[src/rtl/max_pool_2x2.sv]
// -----------------------------------------------------------------------------
// max_pool_2x2
//   2x2, stride-2 max pooling over a raster-order FP32 pixel stream.
//   Even columns are parked in a hold register, each horizontal pair maximum
//   of an even row is stored in a half-width row buffer, and on the odd row
//   the pair maximum is merged with the stored one to produce the result.
//   An odd trailing column/row is consumed (counters advance) but ignored.
//
// Ports
//   clk         in   rising-edge clock
//   resetn      in   asynchronous active-low reset
//   start       in   global enable; low freezes all state, suppresses pulses
//   valid_in    in   data_in carries a pixel this cycle
//   data_in     in   FP32 input pixel
//   valid_out   out  one-cycle pulse per pooled result
//   data_out    out  FP32 pooled maximum (holds between results)
//   frame_done  out  pulses with the last pooled result of a frame
// -----------------------------------------------------------------------------
module max_pool_2x2 #(
  parameter int DATA_WIDTH = 32,
  parameter int WIDTH_IMG  = 26,
  parameter int HEIGHT_IMG = 26
) (
  input  logic                  clk,
  input  logic                  resetn,
  input  logic                  start,
  input  logic                  valid_in,
  input  logic [DATA_WIDTH-1:0] data_in,
  output logic                  valid_out,
  output logic [DATA_WIDTH-1:0] data_out,
  output logic                  frame_done
);

  localparam int POOL_W = WIDTH_IMG / 2;
  localparam int POOL_H = HEIGHT_IMG / 2;
  localparam int COL_W  = (WIDTH_IMG  > 1) ? $clog2(WIDTH_IMG)  : 1;
  localparam int ROW_W  = (HEIGHT_IMG > 1) ? $clog2(HEIGHT_IMG) : 1;
  localparam int IDX_W  = (POOL_W     > 1) ? $clog2(POOL_W)     : 1;

  localparam logic [COL_W-1:0] COL_LAST      = COL_W'(WIDTH_IMG - 1);
  localparam logic [ROW_W-1:0] ROW_LAST      = ROW_W'(HEIGHT_IMG - 1);
  localparam logic [COL_W-1:0] POOL_COL_LAST = COL_W'(2 * POOL_W - 1);
  localparam logic [ROW_W-1:0] POOL_ROW_LAST = ROW_W'(2 * POOL_H - 1);
  localparam bit               ODD_W         = (WIDTH_IMG  % 2) != 0;
  localparam bit               ODD_H         = (HEIGHT_IMG % 2) != 0;

  // Sign-magnitude compare on raw bits. Any pair of zeros is a tie, so
  // +0 vs -0 keeps operand a; ties always keep a.
  function automatic logic [DATA_WIDTH-1:0] fpmax(
    input logic [DATA_WIDTH-1:0] a,
    input logic [DATA_WIDTH-1:0] b
  );
    logic                  a_sign;
    logic                  b_sign;
    logic [DATA_WIDTH-2:0] a_mag;
    logic [DATA_WIDTH-2:0] b_mag;
    logic                  a_wins;
    a_sign = a[DATA_WIDTH-1];
    b_sign = b[DATA_WIDTH-1];
    a_mag  = a[DATA_WIDTH-2:0];
    b_mag  = b[DATA_WIDTH-2:0];
    if (a_mag == '0 && b_mag == '0) a_wins = 1'b1;
    else if (a_sign != b_sign)      a_wins = ~a_sign;
    else if (!a_sign)               a_wins = (a_mag >= b_mag);
    else                            a_wins = (a_mag <= b_mag);
    return a_wins ? a : b;
  endfunction

  logic [COL_W-1:0]      r_col;
  logic [ROW_W-1:0]      r_row;
  logic [DATA_WIDTH-1:0] r_hold;
  logic [DATA_WIDTH-1:0] r_row_buf [POOL_W];

  logic                  w_accept;
  logic                  w_in_region;
  logic                  w_buf_we;
  logic                  w_last_window;
  logic [IDX_W-1:0]      w_rb_idx;
  logic [DATA_WIDTH-1:0] w_pm;
  logic [DATA_WIDTH-1:0] w_pool;

  always_comb begin
    w_accept      = start & valid_in;
    // Only the trailing column/row of an odd dimension falls outside.
    w_in_region   = (!ODD_W || (r_col != COL_LAST)) &&
                    (!ODD_H || (r_row != ROW_LAST));
    w_rb_idx      = IDX_W'(r_col >> 1);
    w_pm          = fpmax(r_hold, data_in);
    w_pool        = fpmax(r_row_buf[w_rb_idx], w_pm);
    w_buf_we      = w_accept & w_in_region & r_col[0] & ~r_row[0];
    w_last_window = (r_row == POOL_ROW_LAST) && (r_col == POOL_COL_LAST);
  end

  // NOTE: state is updated with non-blocking assignments so every register
  // samples the pre-edge values of its neighbours.
  always_ff @(posedge clk or negedge resetn) begin
    if (!resetn) begin
      r_col      <= '0;
      r_row      <= '0;
      r_hold     <= '0;
      valid_out  <= 1'b0;
      data_out   <= '0;
      frame_done <= 1'b0;
    end else begin
      // Pulses default low every cycle, which also covers start=0.
      valid_out  <= 1'b0;
      frame_done <= 1'b0;
      if (w_accept) begin
        if (r_col == COL_LAST) begin
          r_col <= '0;
          r_row <= (r_row == ROW_LAST) ? '0 : r_row + 1'b1;
        end else begin
          r_col <= r_col + 1'b1;
        end

        if (w_in_region) begin
          if (!r_col[0]) begin
            r_hold <= data_in;
          end else if (r_row[0]) begin
            data_out   <= w_pool;
            valid_out  <= 1'b1;
            frame_done <= w_last_window;
          end
        end
      end
    end
  end

  // NOTE: the row buffer has no reset; each entry is written on an even row
  // before the odd row reads it, so reset would only add fan-out.
  always_ff @(posedge clk) begin
    if (w_buf_we) r_row_buf[w_rb_idx] <= w_pm;
  end

endmodule

[config.mk]
export PLATFORM = ihp-sg13g2
export DESIGN_NAME = max_pool_2x2
export DESIGN_NICKNAME = d
export VERILOG_FILES = /design/src/rtl/max_pool_2x2.sv
export SDC_FILE = /design/constraint.sdc
export NUM_CORES = 1
export LEC_CHECK = 0
export ABC_AREA = 1
export BUFFER_PORTS_ARGS = -buffer_cell sg13g2_buf_4
export CELL_PAD_IN_SITES_DETAIL_PLACEMENT = 0
export CELL_PAD_IN_SITES_GLOBAL_PLACEMENT = 2
export CORE_MARGIN = 30
export CORE_UTILIZATION = 45
export CTS_BUF_LIST = sg13g2_buf_16
export DETAILED_ROUTE_END_ITERATION = 8
export PLACE_DENSITY = 0.95
export SETUP_SLACK_MARGIN = 0.05
export SLEW_MARGIN = 20
export SYNTH_ARGS = -nofsm -noshare
export SYNTH_HDL_FRONTEND = slang
export SYNTH_SLANG_ARGS = --single-unit
[constraint.sdc]
create_clock -name clk -period 5.2 [get_ports clk]
set_clock_uncertainty 0.05 [all_clocks]
set_input_delay 1.3 -clock clk [delete_from_list [all_inputs] [get_ports clk]]
set_output_delay 1.3 -clock clk [all_outputs]
set_load 0.03 [all_outputs]
==> summary.txt, run 1 <==
Placer Congestion - 0.495
HPWL Detailed - 77.7 mm
Hold Crit Class - reg -> reg
Max Cap Viol - 0
Most frequent cells in the layout - dfrbpq_1, nor2_1, a21oi_1
Post-synthesis mux area share - 0.0412%
Failing checks - fanout limit
Post-cts resize count - 0
# setup viols final - 0
Tap cells - 0
Area grow syn2layout - 16.6%
Fin area - 0.0514 mm²
Final core occ - 53.1%
First-pass GRT wire length - 150 mm
Post-Syn Instances - 2787
Synth area leader - dfrbpq_1
Critical Path RT - 5.37 ns
Die ar. - 0.139 mm²
Seq. cell area - 0.0241 mm²
Most used DFF post-synth - dfrbpq_1
Setup bufs post-CTS - 0
DRC viols - 0
Longest Clk Path Bufs - 3
Simple-Gate Fraction of Synth Area - 20.5%
Final Hold Fails - 0
Die width - 373 µm
Clock latency on the worst-skew pair - 0.34 ns
Root Driver - buf_16
Syn Area/Cell - 15.8 µm²
Setup WS post-layout - 0.596 ns
Crit path arrival time - 4.77 ns
Layout cell share with drive strength beyond 1 - 7.79%
Worst path max stage delay - 0.32 ns
Number of synthesized register bits - 492
Final critical-path share of the clock period - 88.5%
Starting DRT DRC Count - 1271
H-tree levels - 4
Setup TNS - 0 ns
ANT nets after route - 0
RSZ-0062 raised after global routing - false
Dpl ws - 0.325 ns
CTS sink count - 492
Number of buffers created by CTS - 79
Via count - 21.0k
CP endpoint kind - flip-flop
F_max - 217 MHz
WL per Instance - 29.4 µm
VDD IR max - 0.0114 V
Initial Utilization - 45.5%
Fill count - 5432
Initial antenna violation count - 0
Share of the synthesized area in the top cell type - 54.7%
Pins over their fanout limit - 1
Final net count - 3437
Status - complete, but fails checks
Max_slew headroom - 72.0%
Clock slew at reported path FFs - 0.02 ns
Delay-heaviest family, CP - simple AND/OR/NAND/NOR gates
IO Pins - 70
Multi-input gate area - 0.0164 mm²
Die H - 373 µm
CP Class - in -> reg
CTS tree - done
Netlist Area Pre-Place - 0.0441 mm²
Drt pass-1 iters - 5
Routed wire length - 100 mm
Post-Place Cell Area - 0.0477 mm²
Most common cell after layout, fill and taps aside - dfrbpq_1
Via density - 6.19
Total global-route track usage - 9.27%
CP Max Fanout - 8
Buf/Inv on CP - 7
Hold_ws - 0.235 ns
Xor-xnor portion of the synthesized cell area - 0.132%
Top post-synthesis cells by area - dfrbpq_1, a21oi_1, nor2_1
Core area - 0.0969 mm²
Synth Warn # - 1
Largest family of logic cells by synthesized area - simple AND/OR/NAND/NOR gates
Rows - 82
Slew @ Worst Pin - 0.702 ns
Slowest library cell on the worst path - o21ai_1
Startpoint types - input port
Vias in the first global route - 21.1k
Most used cell, CP - nand2_2
Pins Over Slew Limit - 0
Register area share after synthesis - 54.7%
Largest net degree at the start of global routing - 17
N_diodes - 0
Cell Pwr Density - 303 mW/mm²
Min Tclk post-route - 4.60 ns
Hold buffer count at CTS - 0
Leakage - 3120 nW
Gr ovfl total - 0
Netlist cell types - 37
Complex-gate fraction of the synthesized area - 16.5%
Buffers on Ports - 69
[stage by stage]
step | total power [mW] | instances
after floorplan | 10.9 | 3202
after global placement | 12.0 | 3320
after detailed placement | 12.2 | 3320
after CTS | 15.6 | 3402
after global routing | 16.3 | 3402
final | 15.6 | 3402
[cell type report]
class,count,area share (%)
flip-flops and latches,492,46.9
repair buffers,392,6.53
clock buffers,81,7.15
multi-input cells,1886,31.9
clock inverters,1,0.0212
tie cells,416,5.88
inverters,134,1.62
[flip-flops by register name, summed over array words and instances, names as in the netlist]
register / flops
data_out: 32
r_row_buf: 416
r_hold: 32
r_col: 5
valid_out: 1
r_row: 5
frame_done: 1
[cells in the mapped netlist, types with 4 or more instances]
master and n:
dfrbpq_1 492, nor2_1 445, a21oi_1 425, nand2_1 401, a22oi_1 222, buf_1 171
o21ai_1 99, inv_1 94, nand4_1 86, nand2_2 51, nand3_1 50, buf_2 46
buf_4 40, inv_2 33, and2_1 27, nor3_1 19, nor2b_1 14, nor4_1 13
buf_8 12, nor2_2 10, inv_4 6, buf_16 5, nor3_2 4
[where the power goes]
group	internal (mW)	switching, mW
Clock	2.26	1.16
Sequential	7.21	0.558
Combinational	1.38	3.02
Total	10.9	4.73
[final timing paths]
check,to,slack (ns),depth (start not counted),startpoint
max,data_out[2]$_DFFE_PN0P_,0.60,34,data_in[26]
max in group asynchronous,r_row[1]$_DFFE_PN0P_,2.98,5,resetn
min,r_col[0]$_DFFE_PN0P_,0.23,1,r_col[0]$_DFFE_PN0P_
min in group asynchronous,r_hold[3]$_DFFE_PN0P_,1.11,1,resetn
max reg2reg,data_out[2]$_DFFE_PN0P_,1.31,26,r_col[1]$_DFFE_PN0P_
min reg2reg,r_col[0]$_DFFE_PN0P_,0.23,1,r_col[0]$_DFFE_PN0P_
[per-layer routing]
metal | track usage [%] | part of all wire (%) | routed length (µm)
Metal3 | 15.6 | 46 | 46000
Metal4 | 0.406 | 4.0 | 4000
Metal2 | 21.6 | 50 | 50100
Metal5 | 0 | 0 | 0
[worst reg2reg max path, stage delays in order, from the launching register on]
cell,delay [ns]
dfrbpq_1,0.22
inv_1,0.08
nor2_1,0.50
buf_1,0.35
buf_1,0.27
buf_1,0.23
a22oi_1,0.12
nand2_1,0.07
a22oi_1,0.07
and2_1,0.19
inv_1,0.08
nor2_1,0.06
nor2_2,0.08
nor2b_1,0.11
nand2_1,0.09
nor3_2,0.13
a21oi_1,0.10
nand2_2,0.04
nand2_2,0.04
nand2_2,0.04
nand2_1,0.17
nand3_1,0.12
buf_2,0.16
buf_1,0.25
nand2_2,0.08
nand3_1,0.06
nand2_1,0.06
[cells by family after synthesis]
family / count (synthesis)
buf+inv: 408
other cells: 1
simple gates: 1128
xor+xnor: 4
compound gates: 753
flops: 492
mux: 1
Note: power is estimated with default switching activity, not from simulation.
==> inputs of run 2 (changes only) <==
GPL_TIMING_DRIVEN = 0   (was default)
==> run 2 against run 1 <==
The run still ends with fanout limit unresolved. Critical path depth grew 3. Final cell count grew 5.1%. Non-clock buffer count grew 172. Register-to-register slack worse by 1.0 ns. Power is 7.7% higher. Cell area rose by 4.0%. Utilization increased by 2.1 points. Global-route usage increased by 3.5 points. Clock power rose by 1%. Sequential cell count is the same. Critical path type unchanged. Largest power group unchanged. Highest routed layer is now Metal5.
==> summary.txt, run 2 (same netlist as run 1, synthesis figures left out) <==
HP Start - r_col[0]$_DFFE_PN0P_
NetSw - 5.44 mW
CP Class - in -> reg
Rows - 82
Min Tclk post-route - 4.93 ns
Slowest library cell on the worst path - buf_1
Drt pass-1 iters - 5
Layout cell share with drive strength beyond 1 - 10.7%
IO Pins - 70
N_diodes - 0
Worst path max stage delay - 0.23 ns
Critical Path Start - data_in[26]
Slew @ Worst Pin - 0.612 ns
Via count - 23.4k
Final net count - 3609
Largest net degree at the start of global routing - 17
Pins over their fanout limit - 1
RSZ-0062 raised after global routing - false
Sequential share of power - 46.2%
Placer Congestion - 0.491
Area grow syn2layout - 21.2%
CTS tree - done
Initial antenna violation count - 0
Worst r2r path cells - 34
Die H - 373 µm
Most used cell, CP - nand2_2
Startpoint types - input port
Leakage - 3010 nW
CTS sink count - 492
CP Max Fanout - 8
H-tree levels - 4
Die ar. - 0.139 mm²
Max reg flops - 416
Die width - 373 µm
Clock latency on the worst-skew pair - 0.33 ns
Hold_ws - 0.230 ns
Final Power - 16.8 mW
Hold Crit Class - reg -> reg
Via density - 6.54
Post-Place Cell Area - 0.0497 mm²
HPWL Detailed - 110 mm
Buffers on Ports - 69
Max Cap Viol - 0
Clock slew at reported path FFs - 0.02 ns
Clock power frac - 20.6%
Critical Path RT - 5.36 ns
Crit path arrival time - 5.09 ns
Initial Utilization - 45.5%
Hold depth - 1
Most common cell after layout, fill and taps aside - dfrbpq_1
Switch share - 32.4%
First-pass GRT wire length - 193 mm
ANT nets after route - 0
Routed wire length - 138 mm
Longest Clk Path Bufs - 3
Setup WS post-layout - 0.267 ns
Setup bufs post-CTS - 0
Comb pwr share - 33.3%
DRC viols - 0
Status - complete, but fails checks
Starting DRT DRC Count - 1856
Number of buffers created by CTS - 79
CP endpoint kind - flip-flop
Failing checks - fanout limit
Final core occ - 55.2%
WL per Instance - 38.5 µm
# setup viols final - 0
Internal - 11.3 mW
Final Hold Fails - 0
VDD IR max - 0.0105 V
Core area - 0.0969 mm²
Dpl ws - -0.178 ns
Hold buffer count at CTS - 0
Tap cells - 0
Most frequent cells in the layout - dfrbpq_1, nor2_1, a21oi_1
Top flop regs - r_row_buf x416, data_out x32, r_hold x32
Root Driver - buf_16
Gr ovfl total - 0
Final critical-path share of the clock period - 94.9%
Vias in the first global route - 22.8k
Fin area - 0.0534 mm²
Total global-route track usage - 12.7%
Top reg by flops - r_row_buf
F_max - 203 MHz
Cell Pwr Density - 314 mW/mm²
Pins Over Slew Limit - 0
Max_slew headroom - 75.6%
R2r startpoint - r_col[2]$_DFFE_PN0P_
-- run 2: routing by layer --
layer / up-vias / share of wire, % / wire length, µm / GRT usage, %
Metal5: - / 0.52 / 720 / 0.162
Metal4: 57 / 9.5 / 13100 / 2.12
Metal3: 1196 / 46 / 63100 / 21.2
Metal2: 11200 / 44 / 60900 / 28.4
Metal1: 11000 / - / - / -
-- run 2: cell type report --
class                      instances  area [µm²]
multi-input combinational       1886       16400
clock buffer                      81        3670
tie                              416        3020
timing repair buffer             290        2630
inverter                         134         835
clock inverter                     1        10.9
buffer                           274        2750
fill                            5395       43400
sequential                       492       24100
-- run 2: stage by stage --
stage,cells,TNS (ns)
detailed placement,3492,-2.26
CTS,3574,0
finish,3574,0
global route,3574,0
global placement,3271,0
floorplan,3202,0
-- run 2: timing repair --
item	in CTS	in global routing
gates resized for setup	4	14
endpoints found under the setup margin	25	27
cloned	0	0
-- run 2: power by group through the flow --
stage,Sequential [mW],Clock [mW],Combinational [mW]
after floorplan,7.70,0,3.19
after global routing,7.83,3.58,6.01
after global placement,7.72,0,4.95
after detailed placement,7.77,0,5.42
final,7.75,3.46,5.59
after CTS,7.73,3.45,5.45
-- run 2: critical path: cells and delay by family --
| kind | cells | cell delay, ns |
|---|---|---|
| AOI/OAI and AO/OA | 3 | 0.38 |
| and+or+nand+nor | 21 | 1.86 |
| buffers and inverters | 13 | 1.53 |
-- run 2: path summary, 6_finish.rpt --
| check | end | slack [ns] |
|---|---|---|
| setup reg to reg | data_out[17]$_DFFE_PN0P_ | 0.30 |
| setup / recovery | data_out[28]$_DFFE_PN0P_ | 0.27 |
| max in group asynchronous | r_row[0]$_DFFE_PN0P_ | 2.82 |
| hold reg to reg | r_col[0]$_DFFE_PN0P_ | 0.23 |
| min in group asynchronous | r_hold[16]$_DFFE_PN0P_ | 1.30 |
| hold / removal | r_col[0]$_DFFE_PN0P_ | 0.23 |
==> inputs of run 3 (changes only) <==
CELL_PAD_IN_SITES_DETAIL_PLACEMENT = 1   (was 0)
CORE_UTILIZATION = 42   (was 45)
PLACE_DENSITY = 0.9   (was 0.95)
clock period = 5.45 ns   (was 5.2 ns; I/O delays follow)
==> run 3 against run 2 <==
The run still ends with fanout limit unresolved. Setup slack got worse by 0.078 ns. Count of clock-buffer cells in the layout unchanged. Global-route usage increased by 0.19 points. Power decreased by 3.6%. Sequential share of layout area about the same. Hold slack improved by 0.0083 ns. First-iteration DRC count increased by 2.7%. Clock power decreased by 4%. Combinational power decreased by 3%. Via count increased by 1.7%. Cell area about the same. Utilization decreased by 3.8 points.
==> summary.txt, run 3 (same netlist as run 1, synthesis figures left out) <==
Startpoint types - flip-flop
Die width - 384 µm
Cell Pwr Density - 303 mW/mm²
Max reg flops - 416
First-pass GRT wire length - 209 mm
Number of buffers created by CTS - 79
Most common cell after layout, fill and taps aside - dfrbpq_1
Top flop regs - r_row_buf x416, data_out x32, r_hold x32
Wl on Metal2 - 71.9 mm
Crit path arrival time - 5.44 ns
Hold buffer count at CTS - 0
Via count - 23.8k
Final net count - 3609
Tap cells - 0
Comb pwr share - 33.7%
Metal4 WL post-DR - 10.9 mm
Setup WS post-layout - 0.190 ns
H-tree levels - 4
CP Class - reg -> reg
Max_slew headroom - 65.4%
Via density - 6.65
Initial Utilization - 42.4%
Slowest library cell on the worst path - buf_1
Root Driver - buf_16
RSZ-0062 raised after global routing - false
Longest Clk Path Bufs - 3
R2r setup slk - 0.19 ns
Non-filler instance count after layout - 3574
Initial antenna violation count - 1
Delay-heaviest family, CP - buffers and inverters
Clock latency on the worst-skew pair - 0.35 ns
Hold_ws - 0.238 ns
Core area - 0.104 mm²
CP endpoint kind - flip-flop
Final critical-path share of the clock period - 96.5%
Final core occ - 51.4%
Min Tclk post-route - 5.26 ns
WL per Instance - 41.6 µm
HPWL Detailed - 118 mm
CP Max Fanout - 8
Switch share - 33.1%
Buffers on Ports - 69
Rows - 85
Pins Over Slew Limit - 0
Layout cell share with drive strength beyond 1 - 10.3%
IO Pins - 70
Clock slew at reported path FFs - 0.02 ns
Clock power frac - 20.5%
Largest net degree at the start of global routing - 17
Placed cell count - 3492
Worst path max stage delay - 0.33 ns
# setup viols final - 0
Setup TNS - 0 ns
Buf/Inv on CP - 16
Most frequent cells in the layout - dfrbpq_1, nor2_1, a21oi_1
ANT nets after route - 0
Pins over their fanout limit - 1
Critical Path RT - 5.62 ns
VDD IR max - 0.00911 V
DRC viols - 0
Status - complete, but fails checks
Starting DRT DRC Count - 1907
Most used cell, CP - nand2_2
Total global-route track usage - 12.9%
CTS tree - done
Setup bufs post-CTS - 0
Dpl ws - -0.0394 ns
Sequential share of power - 45.8%
Vias in the first global route - 23.8k
Internal - 10.8 mW
Die ar. - 0.147 mm²
Max Cap Viol - 0
Leakage - 3110 nW
CTS sink count - 492
Routed wire length - 149 mm
Hold Crit Class - reg -> reg
N_diodes - 0
Slew @ Worst Pin - 0.869 ns
Failing checks - fanout limit
Placer Congestion - 0.497
Top reg by flops - r_row_buf
Die H - 384 µm
WL Metal3 - 65.6 mm
F_max - 190 MHz
NetSw - 5.35 mW
Area grow syn2layout - 21.1%
Gr ovfl total - 0
Final Hold Fails - 0
Drt pass-1 iters - 5
==> run 3: cell count changes in the layout (fill, tap and decap cells not counted) <==
| cell | before | now |
|---|---|---|
| buf_1 | 377 | 387 |
| buf_2 | 61 | 51 |
| nor3_1 | 17 | 19 |
| nor3_2 | 6 | 4 |
| nor4_1 | 12 | 13 |
| nor4_2 | 2 | 1 |
==> run 3: routing by layer <==
metal	up-vias	global-route usage, %	part of all wire (%)
Metal1	11000	-	-
Metal2	11800	30.7	48
Metal3	974	20.6	44
Metal4	15	1.54	7.3
Metal5	-	0	0.11
==> run 3: what timing repair did <==
| item | 4_1_cts | 5_1_grt |
|---|---|---|
| gates resized for setup | 1 | 4 |
| pin swaps | 0 | 0 |
| endpoints found under the setup margin | 21 | 24 |
| endpoints found under the hold margin | 0 | 0 |
==> run 3: worst paths after layout <==
path                                       from                        to  depth (start not counted)
max                        r_col[1]$_DFFE_PN0P_  data_out[28]$_DFFE_PN0P_                         34
min                        r_col[0]$_DFFE_PN0P_      r_col[0]$_DFFE_PN0P_                          1
max reg2reg                r_col[1]$_DFFE_PN0P_  data_out[28]$_DFFE_PN0P_                         34
min reg2reg                r_col[0]$_DFFE_PN0P_      r_col[0]$_DFFE_PN0P_                          1
max in group asynchronous                resetn    r_hold[21]$_DFFE_PN0P_                          5
min in group asynchronous                resetn   data_out[5]$_DFFE_PN0P_                          3
==> run 3: final cells by class <==
type,instances,area (µm²)
Tie cell,416,3020
Sequential cell,492,24100
Timing Repair Buffer,290,2610
Buffer,274,2750
Inverter,134,835
Clock buffer,81,3670
Clock inverter,1,10.9
Fill cell,7141,50600
Multi-Input combinational cell,1886,16400
==> run 3: worst reg2reg max path: cells and delay by family (launching register included) <==
kind	cells	stage delay, ns
buffers and inverters	16	2.83
and+or+nand+nor	15	1.71
AOI/OAI and AO/OA	3	0.39
DFF	1	0.18
==> run 3: power by group through the flow <==
stage	sequential, mW	clock (mW)	combinational [mW]
after floorplan	7.34	0	3.05
after global placement	7.37	0	4.75
after detailed placement	7.42	0	5.29
after CTS	7.40	3.30	5.33
after global routing	7.50	3.42	5.86
final	7.41	3.31	5.45
==> run 3: through the flow <==
stage	total power, mW	instance area (µm²)
6_report	16.2	53400
5_1_grt	16.8	53400
4_1_cts	16.0	53400
3_5_place_dp	12.7	49700
3_3_place_gp	12.1	48100
2_1_floorplan	10.4	47100
